Note: the PDK is modified. The flow below ran on ASAP7 with modified .lib files, in which the cells' delays, pin capacitances and power were randomly rescaled. The results are therefore not those of the original ASAP7. The other PDK files (.lef, .gds, wire RC) are unchanged.

**src/rtl/uart_word_port.sv**
```systemverilog
// CPU-side UART endpoint: moves one 16-bit bus word as two 8N1 frames (low byte first)
// in response to the control unit's uart_in_and_send / uart_receive / uart_out strobes.
module uart_word_port #(
    parameter int CLKS_PER_BIT = 434
) (
    input  logic        clk,
    input  logic        reset,
    input  logic [15:0] bus_in,
    output logic [15:0] bus_out,
    input  logic        uart_in_and_send,
    input  logic        uart_receive,
    input  logic        uart_out,
    output logic        uart_done,
    input  logic        rx,
    output logic        tx,
    output logic        busy,
    output logic        framing_error
);

    localparam int CNT_W = $clog2(CLKS_PER_BIT + 1);
    localparam logic [CNT_W-1:0] BIT_END      = CNT_W'(CLKS_PER_BIT - 1);
    localparam logic [CNT_W-1:0] HALF_END     = CNT_W'(CLKS_PER_BIT / 2 - 1);
    localparam logic [CNT_W-1:0] LAST_STOP_END = CNT_W'(CLKS_PER_BIT);

    typedef enum logic [3:0] {
        IDLE, TX_START, TX_DATA, TX_STOP, RX_WAIT, RX_START, RX_DATA, RX_STOP, DONE
    } state_t;

    state_t             state, state_next;
    logic [CNT_W-1:0]   clk_cnt, cnt_next;
    logic [2:0]         bit_idx, bit_next;
    logic               byte_sel, byte_next;
    logic [15:0]        tx_word, tx_word_next;
    logic [15:0]        rx_buf, rx_buf_next;
    logic [15:0]        rx_word, rx_word_next;
    logic               ferr_next;
    logic               tx_next;
    logic               rx_meta, rx_sync;

    always_ff @(posedge clk) begin
        if (!reset) begin
            state         <= IDLE;
            clk_cnt       <= '0;
            bit_idx       <= '0;
            byte_sel      <= 1'b0;
            tx_word       <= '0;
            rx_buf        <= '0;
            rx_word       <= '0;
            framing_error <= 1'b0;
            tx            <= 1'b1;
            rx_meta       <= 1'b1;
            rx_sync       <= 1'b1;
        end else begin
            state         <= state_next;
            clk_cnt       <= cnt_next;
            bit_idx       <= bit_next;
            byte_sel      <= byte_next;
            tx_word       <= tx_word_next;
            rx_buf        <= rx_buf_next;
            rx_word       <= rx_word_next;
            framing_error <= ferr_next;
            tx            <= tx_next;
            rx_meta       <= rx;
            rx_sync       <= rx_meta;
        end
    end

    always_comb begin
        state_next   = state;
        cnt_next     = clk_cnt;
        bit_next     = bit_idx;
        byte_next    = byte_sel;
        tx_word_next = tx_word;
        rx_buf_next  = rx_buf;
        rx_word_next = rx_word;
        ferr_next    = framing_error;
        tx_next      = 1'b1;
        case (state)
            IDLE: begin
                cnt_next = '0;
                bit_next = '0;
                if (uart_in_and_send) begin
                    tx_word_next = bus_in;
                    byte_next    = 1'b0;
                    ferr_next    = 1'b0;
                    state_next   = TX_START;
                end else if (uart_receive) begin
                    byte_next  = 1'b0;
                    ferr_next  = 1'b0;
                    state_next = RX_WAIT;
                end
            end
            TX_START: begin
                tx_next = 1'b0;
                if (clk_cnt == BIT_END) begin
                    cnt_next   = '0;
                    bit_next   = '0;
                    state_next = TX_DATA;
                end else begin
                    cnt_next = clk_cnt + CNT_W'(1);
                end
            end
            TX_DATA: begin
                tx_next = tx_word[{byte_sel, bit_idx}];
                if (clk_cnt == BIT_END) begin
                    cnt_next = '0;
                    if (bit_idx == 3'd7) begin
                        bit_next   = '0;
                        state_next = TX_STOP;
                    end else begin
                        bit_next = bit_idx + 3'd1;
                    end
                end else begin
                    cnt_next = clk_cnt + CNT_W'(1);
                end
            end
            TX_STOP: begin
                // The last stop bit is held one extra cycle so DONE lines up with
                // the end of the registered tx stop bit rather than the state's.
                if (clk_cnt == (byte_sel ? LAST_STOP_END : BIT_END)) begin
                    cnt_next = '0;
                    if (byte_sel) begin
                        state_next = DONE;
                    end else begin
                        byte_next  = 1'b1;
                        state_next = TX_START;
                    end
                end else begin
                    cnt_next = clk_cnt + CNT_W'(1);
                end
            end
            RX_WAIT: begin
                cnt_next = '0;
                bit_next = '0;
                if (!rx_sync) state_next = RX_START;
            end
            RX_START: begin
                if (clk_cnt == HALF_END) begin
                    cnt_next   = '0;
                    state_next = rx_sync ? RX_WAIT : RX_DATA;
                end else begin
                    cnt_next = clk_cnt + CNT_W'(1);
                end
            end
            RX_DATA: begin
                if (clk_cnt == BIT_END) begin
                    cnt_next = '0;
                    if (byte_sel) rx_buf_next[15:8] = {rx_sync, rx_buf[15:9]};
                    else          rx_buf_next[7:0]  = {rx_sync, rx_buf[7:1]};
                    if (bit_idx == 3'd7) begin
                        bit_next   = '0;
                        state_next = RX_STOP;
                    end else begin
                        bit_next = bit_idx + 3'd1;
                    end
                end else begin
                    cnt_next = clk_cnt + CNT_W'(1);
                end
            end
            RX_STOP: begin
                if (clk_cnt == BIT_END) begin
                    cnt_next   = '0;
                    state_next = RX_WAIT;
                    // A bad stop bit drops this byte; the next frame refills the same half.
                    if (!rx_sync) begin
                        ferr_next = 1'b1;
                    end else if (!byte_sel) begin
                        byte_next = 1'b1;
                    end else begin
                        rx_word_next = rx_buf;
                        state_next   = DONE;
                    end
                end else begin
                    cnt_next = clk_cnt + CNT_W'(1);
                end
            end
            DONE: begin
                cnt_next   = '0;
                state_next = IDLE;
            end
            default: state_next = IDLE;
        endcase
    end

    assign uart_done = (state == DONE);
    assign busy      = (state != IDLE);
    assign bus_out   = uart_out ? rx_word : 16'h0000;

endmodule

```
**config.mk**
```make
export PLATFORM = asap7
export DESIGN_NAME = uart_word_port
export DESIGN_NICKNAME = d
export VERILOG_FILES = /design/src/rtl/uart_word_port.sv
export SDC_FILE = /design/constraint.sdc
export NUM_CORES = 1
export LEC_CHECK = 0
export ABC_AREA = 1
export BUFFER_PORTS_ARGS = -buffer_cell BUFx2_ASAP7_75t_R
export CAP_MARGIN = 5
export CORE_ASPECT_RATIO = 1.25
export CORE_MARGIN = 1.2
export CORE_UTILIZATION = 25
export CORNER = WC
export DETAILED_ROUTE_END_ITERATION = 10
export GPL_ROUTABILITY_DRIVEN = 0
export PLACE_DENSITY = 0.53
export SYNTH_ARGS = -nofsm -noshare
export SYNTH_HDL_FRONTEND = slang
export SYNTH_SLANG_ARGS = --single-unit
export WC_NLDM_LIB_FILES = /design/modified/asap7sc7p5t_AO_RVT_SS_nldm_211120.lib /design/modified/asap7sc7p5t_INVBUF_RVT_SS_nldm_220122.lib /design/modified/asap7sc7p5t_OA_RVT_SS_nldm_211120.lib /design/modified/asap7sc7p5t_SIMPLE_RVT_SS_nldm_211120.lib /design/modified/asap7sc7p5t_SEQ_RVT_SS_nldm_220123.lib
```
**constraint.sdc**
```tcl
# times in ps, capacitances in fF
create_clock -name clk -period 800 [get_ports clk]
set_clock_uncertainty 10 [all_clocks]
set_input_delay 160 -clock clk [delete_from_list [all_inputs] [get_ports clk]]
set_output_delay 160 -clock clk [all_outputs]
set_load 0.5 [all_outputs]
```
**asap7_excerpts/config.mk**
```make
# Some lines of asap7/config.mk
# The design's config.mk overrides what is set with ?=.
export DONT_USE_CELLS          = *x1p*_ASAP7* *xp*_ASAP7*
export DONT_USE_CELLS          += SDF* ICG*
export IO_PLACER_H             ?= M4
export IO_PLACER_V             ?= M5
export MIN_ROUTING_LAYER       ?= M2
export MIN_CLK_ROUTING_LAYER   ?= M4
export MAX_ROUTING_LAYER       ?= M7
```
**asap7_excerpts/tech.lef**
```lef
# Some lines of asap7/lef/asap7_tech_1x_201209.lef
LAYER M2
  TYPE ROUTING ;
  DIRECTION HORIZONTAL ;
  WIDTH 0.018 ;
  PITCH 0.045 0.036 ;
END M2
LAYER M3
  TYPE ROUTING ;
  DIRECTION VERTICAL ;
  PITCH 0.036 ;
  WIDTH 0.018 ;
END M3
LAYER M4
  TYPE ROUTING ;
  DIRECTION HORIZONTAL ;
  PITCH 0.048 ;
  WIDTH 0.024 ;
END M4
LAYER M5
  TYPE ROUTING ;
  DIRECTION VERTICAL ;
  PITCH 0.048 ;
  WIDTH 0.024 ;
END M5
LAYER M6
  TYPE ROUTING ;
  DIRECTION HORIZONTAL ;
  PITCH 0.064 ;
  WIDTH 0.032 ;
END M6
LAYER M7
  TYPE ROUTING ;
  DIRECTION VERTICAL ;
  PITCH 0.064 ;
  WIDTH 0.032 ;
  TYPE ROUTING ;
  DIRECTION VERTICAL ;
END M7
# Some lines of asap7/lef/asap7sc7p5t_28_R_1x_220121a.lef
SITE asap7sc7p5t
  CLASS CORE ;
  SIZE 0.054 BY 0.270 ;
END asap7sc7p5t
```
**asap7_excerpts/setRC.tcl**
```tcl
# Some lines of asap7/setRC.tcl
# kohm/um and fF/um, for estimates until the routed wires are extracted.
set_layer_rc -layer M2 -resistance 4.62311E-02 -capacitance 1.84542E-01
set_layer_rc -layer M3 -resistance 3.63251E-02 -capacitance 1.53955E-01
set_layer_rc -layer M4 -resistance 2.03083E-02 -capacitance 1.89434E-01
set_layer_rc -layer M5 -resistance 1.93005E-02 -capacitance 1.71593E-01
set_layer_rc -layer M6 -resistance 1.18619E-02 -capacitance 1.76146E-01
set_layer_rc -layer M7 -resistance 1.25311E-02 -capacitance 1.47030E-01
set_wire_rc -signal -resistance 3.23151E-02 -capacitance 1.73323E-01
set_wire_rc -clock -resistance 5.13971E-02 -capacitance 1.44549E-01
```
**asap7_excerpts/modified/cells.lib**
```liberty
/* modified .lib (not the original values) */
/* Excerpt of the modified library that the flow read. It holds, for a selection of cell families,
   the type with the most instances after synthesis (run 1). Some cells of the worst setup path
   after layout (run 1) are included. Some of that path's arcs have their delay table, with only the
   index points near the path's slews and loads. The other tables are samples, cut to their first
   index points. All files have the units and conditions of the first. Other cells, attributes and
   tables are omitted. */
/* /design/modified/asap7sc7p5t_AO_RVT_SS_nldm_211120.lib (modified) */
library (asap7sc7p5t_AO_RVT_SS_nldm_211120) {
  delay_model : table_lookup;
  capacitive_load_unit (1,ff);
  leakage_power_unit : "1pW";
  time_unit : "1ps";
  voltage_unit : "1V";
  input_threshold_pct_fall : 50;
  input_threshold_pct_rise : 50;
  nom_voltage : 0.63;
  output_threshold_pct_fall : 50;
  output_threshold_pct_rise : 50;
  slew_lower_threshold_pct_fall : 10;
  slew_lower_threshold_pct_rise : 10;
  slew_upper_threshold_pct_fall : 90;
  slew_upper_threshold_pct_rise : 90;
  lu_table_template (delay_template_7x7_x1) {
    variable_1 : input_net_transition;
    variable_2 : total_output_net_capacitance;
  }
  power_lut_template (power_template_7x7_x1) {
    variable_1 : input_transition_time;
    variable_2 : total_output_net_capacitance;
  }
  cell (AOI21x1_ASAP7_75t_R) {
    area : 0.11664;
    leakage_power () {
      value : 1844.95;
    }
    pin (Y) {
      direction : output;
      function : "(!A1 * !B) + (!A2 * !B)";
      timing () {
        related_pin : "A1";
        timing_sense : negative_unate;
        timing_type : combinational;
        cell_rise (delay_template_7x7_x1) {
          index_1 ("5, 10, 20");
          index_2 ("0.36, 0.72, 1.44");
          values ( \
            "15.0556, 18.1284, 24.0448", \
            "16.5418, 19.6369, 25.6389", \
            "19.3543, 22.6005, 28.6341" \
          );
        }
      }
      internal_power () {
        related_pin : "B";
        when : "(!A1 * !A2)";
        rise_power (power_template_7x7_x1) {
          index_1 ("5, 10, 20");
          index_2 ("0.36, 0.72");
          values ( \
            "0.294958, 0.29857", \
            "0.289875, 0.291791", \
            "0.284008, 0.285894" \
          );
        }
      }
    }
    pin (A1) {
      direction : input;
      capacitance : 1.26622;
    }
    pin (A2) {
      direction : input;
      capacitance : 1.08898;
    }
    pin (B) {
      direction : input;
      capacitance : 1.31161;
    }
  }
}
/* /design/modified/asap7sc7p5t_INVBUF_RVT_SS_nldm_220122.lib (modified) */
library (asap7sc7p5t_INVBUF_RVT_SS_nldm_211120) {
  lu_table_template (delay_template_7x7_x1) {
    variable_1 : input_net_transition;
    variable_2 : total_output_net_capacitance;
  }
  cell (BUFx2_ASAP7_75t_R) {
    area : 0.0729;
    leakage_power () {
      value : 1961.34;
    }
    pin (Y) {
      direction : output;
      function : "A";
      timing () {
        related_pin : "A";
        timing_sense : positive_unate;
        timing_type : combinational;
        cell_rise (delay_template_7x7_x1) {
          index_1 ("10, 20, 40");
          index_2 ("1.44, 2.88, 5.76");
          values ( \
            "43.1389, 51.866, 67.5464", \
            "49.0311, 57.6795, 73.5374", \
            "60.1913, 68.8733, 84.746" \
          );
        }
      }
    }
    pin (A) {
      direction : input;
      capacitance : 0.44572;
    }
  }
  cell (INVx1_ASAP7_75t_R) {
    area : 0.04374;
    leakage_power () {
      value : 883.947;
    }
    pin (Y) {
      direction : output;
      function : "!A";
    }
    pin (A) {
      direction : input;
      capacitance : 0.480376;
    }
  }
  cell (INVx2_ASAP7_75t_R) {
    area : 0.05832;
    pin (Y) {
      direction : output;
      function : "!A";
      timing () {
        related_pin : "A";
        timing_sense : negative_unate;
        timing_type : combinational;
        cell_rise (delay_template_7x7_x1) {
          index_1 ("5, 10, 20, 40");
          index_2 ("1.44, 2.88");
          values ( \
            "10.9101, 16.4365", \
            "12.9132, 18.5267", \
            "17.0274, 22.8787", \
            "22.5425, 30.7306" \
          );
        }
      }
    }
    pin (A) {
      direction : input;
      capacitance : 0.920769;
    }
  }
}
/* /design/modified/asap7sc7p5t_OA_RVT_SS_nldm_211120.lib (modified) */
library (asap7sc7p5t_OA_RVT_SS_nldm_211120) {
  lu_table_template (delay_template_7x7_x1) {
    variable_1 : input_net_transition;
    variable_2 : total_output_net_capacitance;
  }
  cell (OA21x2_ASAP7_75t_R) {
    area : 0.10206;
    leakage_power () {
      value : 2520.64;
    }
    pin (Y) {
      direction : output;
      function : "(A1 * B) + (A2 * B)";
      timing () {
        related_pin : "A1";
        timing_sense : positive_unate;
        timing_type : combinational;
        cell_rise (delay_template_7x7_x1) {
          index_1 ("5, 10");
          index_2 ("1.44, 2.88, 5.76");
          values ( \
            "51.3354, 61.1991, 78.4152", \
            "53.9383, 63.8156, 81.0373" \
          );
        }
      }
    }
    pin (A1) {
      direction : input;
      capacitance : 0.569436;
    }
    pin (A2) {
      direction : input;
      capacitance : 0.602646;
    }
    pin (B) {
      direction : input;
      capacitance : 0.590085;
    }
  }
}
/* /design/modified/asap7sc7p5t_SIMPLE_RVT_SS_nldm_211120.lib (modified) */
library (asap7sc7p5t_SIMPLE_RVT_SS_nldm_211120) {
  lu_table_template (delay_template_7x7_x1) {
    variable_1 : input_net_transition;
    variable_2 : total_output_net_capacitance;
  }
  power_lut_template (power_template_7x7_x1) {
    variable_1 : input_transition_time;
    variable_2 : total_output_net_capacitance;
  }
  cell (AND2x2_ASAP7_75t_R) {
    area : 0.08748;
    leakage_power () {
      value : 2145.54;
    }
    pin (Y) {
      direction : output;
      function : "(A * B)";
      internal_power () {
        related_pin : "B";
        rise_power (power_template_7x7_x1) {
          index_1 ("5, 10");
          index_2 ("1.44, 2.88");
          values ( \
            "0.163841, 0.17098", \
            "0.161837, 0.168503" \
          );
        }
      }
    }
    pin (A) {
      direction : input;
      capacitance : 0.474346;
    }
    pin (B) {
      direction : input;
      capacitance : 0.519811;
    }
  }
  cell (AND2x4_ASAP7_75t_R) {
    area : 0.1458;
    pin (Y) {
      direction : output;
      function : "(A * B)";
      timing () {
        related_pin : "A";
        timing_sense : positive_unate;
        timing_type : combinational;
        cell_fall (delay_template_7x7_x1) {
          index_1 ("160, 320");
          index_2 ("2.88, 5.76");
          values ( \
            "79.0158, 85.2029", \
            "103.595, 110.492" \
          );
        }
      }
      timing () {
        related_pin : "B";
        timing_sense : positive_unate;
        timing_type : combinational;
        cell_fall (delay_template_7x7_x1) {
          index_1 ("20, 40");
          index_2 ("2.88, 5.76");
          values ( \
            "37.2823, 42.5976", \
            "45.4196, 50.5937" \
          );
        }
      }
    }
    pin (A) {
      direction : input;
      capacitance : 1.00998;
    }
    pin (B) {
      direction : input;
      capacitance : 0.969765;
    }
  }
  cell (NAND2x1_ASAP7_75t_R) {
    area : 0.08748;
    leakage_power () {
      value : 2050;
    }
    pin (Y) {
      direction : output;
      function : "(!A) + (!B)";
      timing () {
        related_pin : "A";
        timing_sense : negative_unate;
        timing_type : combinational;
        cell_rise (delay_template_7x7_x1) {
          index_1 ("5, 10, 20");
          index_2 ("0.72, 1.44");
          values ( \
            "26.5693, 34.9941", \
            "29.4877, 37.9848", \
            "35.7671, 44.2126" \
          );
        }
      }
    }
    pin (A) {
      direction : input;
      capacitance : 0.934148;
    }
    pin (B) {
      direction : input;
      capacitance : 0.933688;
    }
  }
  cell (NOR2x1_ASAP7_75t_R) {
    area : 0.08748;
    leakage_power () {
      value : 2407.5;
    }
    pin (Y) {
      direction : output;
      function : "(!A * !B)";
      timing () {
        related_pin : "A";
        timing_sense : negative_unate;
        timing_type : combinational;
        cell_rise (delay_template_7x7_x1) {
          index_1 ("5, 10");
          index_2 ("0.72, 1.44, 2.88");
          values ( \
            "26.216, 34.9582, 52.2518", \
            "29.2844, 38.0914, 55.4561" \
          );
        }
      }
    }
    pin (A) {
      direction : input;
      capacitance : 0.949607;
    }
    pin (B) {
      direction : input;
      capacitance : 0.965211;
    }
  }
  cell (OR2x2_ASAP7_75t_R) {
    area : 0.08748;
    leakage_power () {
      value : 2512.31;
    }
    pin (Y) {
      direction : output;
      function : "(A) + (B)";
      timing () {
        related_pin : "A";
        timing_sense : positive_unate;
        timing_type : combinational;
        cell_rise (delay_template_7x7_x1) {
          index_1 ("5, 10, 20");
          index_2 ("1.44, 2.88");
          values ( \
            "45.8531, 55.1801", \
            "49.1631, 58.4813", \
            "55.4349, 64.729" \
          );
        }
      }
    }
    pin (A) {
      direction : input;
      capacitance : 0.430461;
    }
    pin (B) {
      direction : input;
      capacitance : 0.443007;
    }
  }
  cell (XOR2x2_ASAP7_75t_R) {
    area : 0.16038;
    leakage_power () {
      value : 3225.7;
    }
    pin (Y) {
      direction : output;
      function : "(A * !B) + (!A * B)";
      timing () {
        related_pin : "A";
        timing_sense : positive_unate;
        timing_type : combinational;
        when : "!B";
        cell_rise (delay_template_7x7_x1) {
          index_1 ("5, 10, 20");
          index_2 ("1.44, 2.88, 5.76");
          values ( \
            "45.3552, 53.7384, 68.1827", \
            "47.3551, 55.7204, 70.1544", \
            "50.8003, 59.1653, 73.576" \
          );
        }
      }
    }
    pin (A) {
      direction : input;
      capacitance : 0.881145;
    }
    pin (B) {
      direction : input;
      capacitance : 0.937202;
    }
  }
}
/* /design/modified/asap7sc7p5t_SEQ_RVT_SS_nldm_220123.lib (modified) */
library (asap7sc7p5t_SEQ_RVT_SS_nldm_220123) {
  lu_table_template (delay_template_7x7) {
    variable_1 : input_net_transition;
    variable_2 : total_output_net_capacitance;
  }
  power_lut_template (passive_power_template_7x1) {
    variable_1 : input_transition_time;
  }
  cell (DFFHQNx1_ASAP7_75t_R) {
    area : 0.2916;
    leakage_power () {
      value : 3620.48;
    }
    pin (QN) {
      direction : output;
      function : "IQN";
      timing () {
        related_pin : "CLK";
        timing_sense : non_unate;
        timing_type : rising_edge;
        cell_fall (delay_template_7x7) {
          index_1 ("40, 80");
          index_2 ("5.76, 11.52");
          values ( \
            "201.934, 253.718", \
            "219.568, 271.37" \
          );
        }
      }
    }
    pin (CLK) {
      direction : input;
      capacitance : 0.5181;
      internal_power () {
        when : "(!D * !QN)";
        fall_power (passive_power_template_7x1) {
          index_1 ("5, 10, 20");
          values ( \
            "0.491919, 0.489627, 0.485161" \
          );
        }
      }
    }
    pin (D) {
      direction : input;
      capacitance : 0.608682;
    }
    ff (IQN,IQNN) {
      clocked_on : "CLK";
      next_state : "!D";
    }
  }
}
```
(results with the modified .lib)
======== Cells and area after synthesis (run 1), for the excerpt's cell types ========
instances and area
  library cell      number  area of all instances (um2)
  DFFHQNx1          69      20.120
  INVx1             63      2.756
  AOI21x1           57      6.648
  AND2x2            40      3.499
  OA21x2            28      2.858
  AND2x4            10      1.458
  INVx2             10      0.583
  BUFx2             7       0.510
  NAND2x1           6       0.525
  NOR2x1            6       0.525
  XOR2x2            4       0.642
  OR2x2             1       0.087
  other types (21)  121     12.568
  total             422     52.780

======== Cell delays on the worst setup path of the routed design (run 1) ========
Loads are pin plus wire capacitance. Wire resistance can move a delay away from a plain table lookup.
start of the path
  kind .................................... register to output
  clock arrival at the launching flip-flop .. 161.7 ps
arcs
  library cell  pins       edges         wire delay to the input (ps)  slew at the input (ps)  load (fF)  cell delay (ps)  output arrival (ps)
  DFFHQNx1      CLK to QN  rise to fall  0.0                           62.5                    8.04       232.1            393.8
  AND2x4        A to Y     fall to fall  0.5                           177.2                   4.87       85.9             480.2
  AND2x4        B to Y     fall to fall  0.2                           30.3                    3.38       42.1             522.5
  INVx2         A to Y     fall to rise  0.8                           19.5                    2.61       21.5             544.8
  BUFx2         A to Y     rise to rise  0.2                           27.6                    0.99       50.5             595.5
at the end point
  arrival ................................. 595.7 ps
  data required time ...................... 630.0 ps
  slack ................................... 34.3 ps

(results with the modified .lib)
==> results of run 1 <==
cells by family (layout without fill, tap and decap cells):
group           after synthesis  in the layout
simple gates                107            107
flops                        69             69
xor+xnor                      4              4
compound gates              146            146
buf+inv                      96            139
through the flow:
step	util [%]	cell area (µm²)
floorplan	-	52.78
global placement	28.08	57.74
detailed placement	28.08	57.74
CTS	29.54	60.73
global route	29.54	60.73
finish	29.54	60.73
power by group:
group	switching (mW)	total, mW	internal, mW	leakage [nW]
clock network	0.0329	0.103	0.0702	63.4
registers	0.0101	0.118	0.108	209
logic	0.0765	0.156	0.0788	601
total	0.119	0.377	0.257	873
sequential cells by signal, indices dropped and copies added (netlist names):
signal / cells
rx_sync: 1
tx_word: 16
rx_meta: 1
rx_word: 16
framing_error: 1
rx_buf: 16
bit_idx: 3
clk_cnt: 9
tx: 1
byte_sel: 1
state: 4
worst register-to-register path: cells and delay by family, from the launching register on:
family	cells	stage delay, ps
flip-flops	1	215
buffers and inverters	2	88
AO/OA/AOI/OAI	2	91
AND/OR/NAND/NOR	4	275
synthesized netlist by cell type, drive strengths merged:
master / instances / area share [%]
AO31: 3 / 1.3
OAI22: 2 / 0.55
XOR2: 4 / 1.2
AOI22: 3 / 0.83
OR2: 1 / 0.17
OA21: 28 / 5.4
DFFHQN: 69 / 38
OAI21: 2 / 0.44
AND2: 50 / 9.4
AND3: 34 / 6.1
BUF: 17 / 3.3
AND4: 4 / 0.77
AO21: 48 / 8.0
AND5: 1 / 0.22
AOI211: 2 / 0.66
INV: 79 / 7.3
AOI21: 57 / 13
NOR2: 8 / 1.5
NAND2: 9 / 1.8
OA211: 1 / 0.22
area by class of cell:
cell class              count  area (µm²)
flip-flops and latches     69       20.12
repair buffers             44       3.251
multi-input cells         257       27.05
clock buffers              14       2.756
well taps                 118       3.441
fillers                   956       144.9
inverters                  79       3.878
clock inverters             2      0.2333
worst paths after layout:
path                      to  slack (ps)  cells after the start
setup / recovery        busy          34                      4
hold / removal    tx_word[2]          36                      2
setup reg to reg  bit_idx[1]          90                      8
hold reg to reg      rx_sync         107                      1
metal layers:
metal	vias to the layer above	GRT usage [%]
M3	111	8.300
M6	0	0
M7	-	0
M2	1781	9.083
M1	1451	-
M4	27	1.439
M5	0	1.677
==> results.ini, run 1 <==
[worst_setup_path]
worst-path-buf-inv = 2
critPathKind = reg -> out
timing.rr.start = state[1]
cp_max_fo = 8
critPathLaunchType = register
slowest_delay_ps = 232
crit_chain = AND2x4 > AND2x4 > INVx2 > BUFx2
worst-endpoint-arrival_ps = 596
startpoint = state[3]
slowest_stage = DFFHQNx1
critical_path_required_ps = 630
end_kind = output port
path_common_cell = AND2x4
cp_top_family = flip-flops

[route]
routed-wl-m3_um = 456
m2_length_um = 404
route.m4.wl_um = 54
antenna_left = 0
drt_first_pass_iters = 2
num_vias = 3370
wl_per_cell_um = 1.617
drtIter0Drc = 50
viasPerCell = 5.780
drc = 0
routed_wl_um = 943
highest_layer = M5

[yosys]
synth_comb_area_leader = compound AO/OA/AOI/OAI gates
synthSimpleGateAreaFrac_pct = 20.00
ys_seq_elements = 69
ys_types = 33
synthAdderAreaFrac_pct = 0
synth.avg_cell_area_um2 = 0.1251
syn_area_um2 = 52.78
synth_compound_area_share_pct = 30.03
yosysWarnings = 1
synthXorXnorAreaFrac_pct = 1.215
synth_fp_nets = 444
synth_cells = 422
ys_seq_area_share_pct = 38.12

[timing]
slew_viol_final = 0
worst_pin_slew_ps = 220.4
max_freq_ghz = 1.306
hold_ws_ps = 35.66
rsz0062_at_grt = no
hold_viol_final = 0
fin_tns_setup_ps = 0
setup_ws_ps = 34.34
setup_viol = 0
fin_crit_ps = 765.7
fin_crit_sh_pct = 95.71
relSlewSlack_pct = 31.12

[grt]
grt_pass1_vias = 3249
grt_usage_pct = 4.195
globalRouteOverflowTotal = 0
grt_max_degree = 33
grt_first_pass_wirelength_um = 1561

[cts]
clk_latency_ps = 163
hold_buffers = 0
clk_pin_slew_worst_paths_ps = 63
htree_levels = 3
root_buffer = BUFx4
cts_setup_buffers = 0
numCtsBuffers = 9
cts_resized = 0
clockBufferDepth = 2
tritoncts = built
cts.sinks = 69

[pwr]
peakVddDrop_mv = 1.727
finalPower_uw = 377.1
p_per_area_nw_per_um2 = 6210
power_leakage_nw = 872.9

[floorplan]
initial_core_util_pct = 25.67
fp.dieH_um = 18.64
fp-row-count = 59
die_x_um = 15.40
core_um2 = 205.6
ioPinCount = 42
dieArea_um2 = 287.0

[placement]
port-buffer-count = 41
pre_cts_ws_ps = 105.9
hpwl_um = 732.7
placed_cells = 567

[layout]
area_delta_synth_final_pct = 15.05
finalNonFillerCells = 583
nets = 482
n_antenna_cell = 0
final_cell_mix = DFFHQNx1 (69), INVx1 (62), AOI21x1 (57)
final_common_cell = DFFHQNx1
drive_above_1_share_pct = 38.49

[hold_path]
min-delay-start = bus_in[2]
holdCritPathClass = in -> reg

[status]
status = finished clean

[run]
cap_viol_max_count = 0

Power figures use the tool's default switching activity.
==> run 2: changes to the inputs <==
- CELL_PAD_IN_SITES_DETAIL_PLACEMENT: default -> 1
- CELL_PAD_IN_SITES_GLOBAL_PLACEMENT: default -> 1
- PLACE_DENSITY: 0.53 -> 0.6
(results with the modified .lib)
==> run 2 against run 1 <==
Against the previous run: power shrank 4.5%; count of clock-buffer cells in the layout unchanged; critical path depth stayed put; register-to-register slack got worse by 3 ps; via count up 0.71%; worst hold slack improved by 2.5 ps; cell area decreased by 0.91%; routed wire length up 4.9%; combinational power about the same; critical path type unchanged.
==> results.ini, run 2 (synthesis gave the netlist of run 1 again) <==
[grt]
use_m4_pct = 1.453
globalRouteOverflowTotal = 0
grt_pass1_vias = 3381
use_m2_pct = 10.14
grt_usage_pct = 4.432
grt_busiest_layer = M2
use_m3_pct = 8.668
grt_max_degree = 31
grt_first_pass_wirelength_um = 1662

[pwr]
p_per_area_nw_per_um2 = 5987
peakVddDrop_mv = 1.352
power_leakage_nw = 858.5

[worst_setup_path]
critPathKind = reg -> out
slowest_stage = DFFHQNx1
end_kind = output port
critical_path_required_ps = 630
path_common_cell = AND2x4
slowest_delay_ps = 225
worst-endpoint-arrival_ps = 587
cp_max_fo = 8
crit_chain = AND2x4 > AND2x4 > INVx2 > BUFx2
critPathLaunchType = register

[cts]
numCtsBuffers = 9
htree_levels = 3
cts_setup_buffers = 0
clk_pin_slew_worst_paths_ps = 60
clk_latency_ps = 161
cts_resized = 0
tritoncts = built
hold_buffers = 0
cts.sinks = 69
clockBufferDepth = 2
root_buffer = BUFx4

[floorplan]
dieArea_um2 = 287.0
ioPinCount = 42
fp.dieH_um = 18.64
initial_core_util_pct = 25.67
core_um2 = 205.6
fp-row-count = 59
die_x_um = 15.40

[layout]
nets = 482
final_common_cell = DFFHQNx1
drive_above_1_share_pct = 38.49
reg_top3 = rx_buf: 16 flops, rx_word: 16 flops, tx_word: 16 flops
final_cell_mix = DFFHQNx1 (69), INVx1 (62), AOI21x1 (57)
n_antenna_cell = 0
area_delta_synth_final_pct = 14.00
fillers = 1124
final_util_pct = 29.27

[run]
cap_viol_max_count = 0

[timing]
worst_pin_slew_ps = 210.5
max_freq_ghz = 1.322
hold_viol_final = 0
fin_tns_setup_ps = 0
slew_viol_final = 0
rsz0062_at_grt = no
setup_viol = 0
relSlewSlack_pct = 34.21
fin_crit_sh_pct = 94.59
fin_crit_ps = 756.7

[route]
antenna_left = 0
wl_per_cell_um = 1.696
routed_wl_um = 989
viasPerCell = 5.822
drt_first_pass_iters = 2
drtIter0Drc = 27
num_vias = 3394
drc = 0

[status]
status = finished clean

[hold_path]
holdCritPathClass = in -> reg

[placement]
port-buffer-count = 41
hpwl_um = 759.3

-- run 2: power by group --
part	internal [mW]	total (mW)	switching [mW]
registers	0.108	0.118	0.00978
logic	0.0787	0.156	0.0771
clock network	0.0555	0.0861	0.0305
total	0.242	0.360	0.117
-- run 2: worst paths after layout --
| check | slack [ps] | cells after the start | from | to |
|---|---|---|---|---|
| max | 43 | 4 | state[3] | busy |
| min reg2reg | 112 | 1 | rx_meta | rx_sync |
| min | 38 | 2 | bus_in[9] | tx_word[9] |
| max reg2reg | 87 | 8 | state[3] | state[0] |
-- run 2: per-layer routing --
metal  routed length (µm)  part of all wire [%]  up-vias
M7                      0                     0        -
M6                      0                     0        0
M5                     22                   2.2        0
M4                     53                   5.4       25
M3                    469                    47       98
M2                    443                    45     1820
M1                      -                     -     1451
-- run 2: critical path, delay by kind of cell, from the launching register on --
kind	cells	cell delay, ps
buffers and inverters	2	74
flip-flops	1	225
AND/OR/NAND/NOR	2	126
-- run 2: final cells by class --
type                            count  area [µm²]  share of cell area (%)
Multi-Input combinational cell    257       27.05                   44.95
Sequential cell                    69       20.12                   33.44
Inverter                           79       3.878                   6.445
Tap cell                          118       3.441                   5.718
Clock inverter                      2      0.1458                  0.2423
Timing Repair Buffer               44       3.251                   5.403
Clock buffer                       14       2.289                   3.804
-- run 2: through the flow --
step | instances | area (µm²) | power (mW) | hold slack, ps | setup slack, ps
6_report | 583 | 60.17 | 0.3602 | 38.11 | 43.31
4_1_cts | 583 | 60.17 | 0.3628 | 32.53 | 35.76
3_5_place_dp | 567 | 57.74 | 0.2788 | 122.3 | 96.88
3_3_place_gp | 567 | 57.74 | 0.2779 | 120.9 | 110.5
2_1_floorplan | 422 | 52.78 | 0.2677 | 112.0 | 181.6
5_1_grt | 583 | 60.17 | 0.3731 | 23.93 | 14.23
==> run 3: changes to the inputs <==
- RECOVER_POWER: default -> 25
(results with the modified .lib)
==> run 3 against run 2 <==
Against the previous run: the flow now finishes with violations (max-slew violations); combinational power hardly changed; final cell count stayed put; fmax stayed put; sequential power hardly changed; cell area hardly changed; first-iteration DRC count stayed put; largest cell class unchanged.
==> results.ini, run 3 (synthesis gave the netlist of run 1 again) <==
[timing]
fin_crit_sh_pct = 94.59
relSlewSlack_pct = -83.35
slew_viol_final = 31
fin_crit_ps = 756.7
setup_viol = 0
hold_viol_final = 0
fin_tns_setup_ps = 0
setup_ws_ps = 43.31
worst_pin_slew_ps = 586.7
rsz0062_at_grt = no
max_freq_ghz = 1.322
hold_ws_ps = 38.11

[cts]
root_buffer = BUFx4
cts_setup_buffers = 0
hold_buffers = 0
htree_levels = 3
clk_pin_slew_worst_paths_ps = 60
cts_resized = 0
clk_latency_ps = 161
clockBufferDepth = 2
numCtsBuffers = 9
cts.sinks = 69
tritoncts = built

[worst_setup_path]
critPathKind = reg -> out
ff2ff_setup_slack_ps = 77
rr_worst_depth = 8
worst-endpoint-arrival_ps = 587
cp_max_fo = 8
timing.rr.start = state[3]
critical_path_required_ps = 630
critPathLaunchType = register
end_kind = output port
r2r_end = state[0]

[route]
route.m4.wl_um = 53
drt_first_pass_iters = 2
viasPerCell = 5.822
highest_layer = M5
m2_length_um = 443
routed_wl_um = 989
wl_per_cell_um = 1.696
drc = 0
antenna_left = 0
num_vias = 3394
drtIter0Drc = 27
routed-wl-m3_um = 469

[hold_path]
min_to = tx_word[9]
holdCritPathClass = in -> reg
min-delay-start = bus_in[9]
min_delay_path_depth = 2

[layout]
drive_above_1_share_pct = 38.28
seqCellArea_um2 = 20.12
finalNonFillerCells = 583
fillers = 1124
final_cell_mix = DFFHQNx1 (69), INVx1 (63), AOI21x1 (57)
reg_top3 = rx_buf: 16 flops, rx_word: 16 flops, tx_word: 16 flops
area_delta_synth_final_pct = 13.95
final_common_cell = DFFHQNx1
multiInputGateArea_um2 = 27.05
n_antenna_cell = 0
nets = 482

[pwr]
power_leakage_nw = 857.6
p_per_area_nw_per_um2 = 6008
peakVddDrop_mv = 1.353

[status]
violations = max-slew violations
status = finished, violations left

[floorplan]
fp.dieH_um = 18.64
initial_core_util_pct = 25.67
core_um2 = 205.6
ioPinCount = 42
die_x_um = 15.40
dieArea_um2 = 287.0
fp-row-count = 59

[grt]
grt_usage_pct = 4.432
grt_first_pass_wirelength_um = 1662
globalRouteOverflowTotal = 0
grt_max_degree = 31
grt_pass1_vias = 3381

[placement]
pre_cts_ws_ps = 96.88
placed_cells = 567
hpwl_um = 759.3
port-buffer-count = 41

[run]
cap_viol_max_count = 0

-- run 3: changes by cell type in the layout (fill, tap and decap cells not counted) --
cell   delta
INVx1     +1
INVx3     -1
-- run 3: layer usage --
layer	vias up	GRT usage, %
M7	-	0
M4	25	1.453
M1	1451	-
M6	0	0
M3	98	8.668
M5	0	1.350
M2	1820	10.14
-- run 3: area by class of cell --
type | count | area share (%)
well taps | 118 | 5.721
multi-input cells | 257 | 44.97
inverters | 79 | 6.400
repair buffers | 44 | 5.406
flip-flops and latches | 69 | 33.45
clock buffers | 14 | 3.806
clock inverters | 2 | 0.2424
-- run 3: critical path: stages (launching register included) --
cell and delay (ps):
DFFHQNx1 225, AND2x4 84, AND2x4 42, INVx2 23
BUFx2 51
-- run 3: worst max path at each step --
stage,from,endpoint,slack (ps),cells past startpoint
2_1_floorplan,state[1],state[0],182,9
3_3_place_gp,state[3],state[0],111,8
3_5_place_dp,state[3],state[0],97,8
4_1_cts,state[3],busy,36,4
5_1_grt,state[3],busy,14,4
6_report,state[3],busy,43,4
-- run 3: per-stage QoR --
step	instance area [µm²]	util [%]	total power [mW]
3_5_place_dp	57.74	28.08	0.2788
5_1_grt	60.14	29.25	0.3743
4_1_cts	60.17	29.27	0.3628
3_3_place_gp	57.74	28.08	0.2779
6_report	60.14	29.25	0.3613
2_1_floorplan	52.78	-	0.2677
-- run 3: report_power, final --
part | leakage (nW) | internal [mW] | switching (mW)
logic | 600 | 0.0797 | 0.0771
clock network | 49.0 | 0.0555 | 0.0305
registers | 209 | 0.108 | 0.00978
total | 858 | 0.243 | 0.117
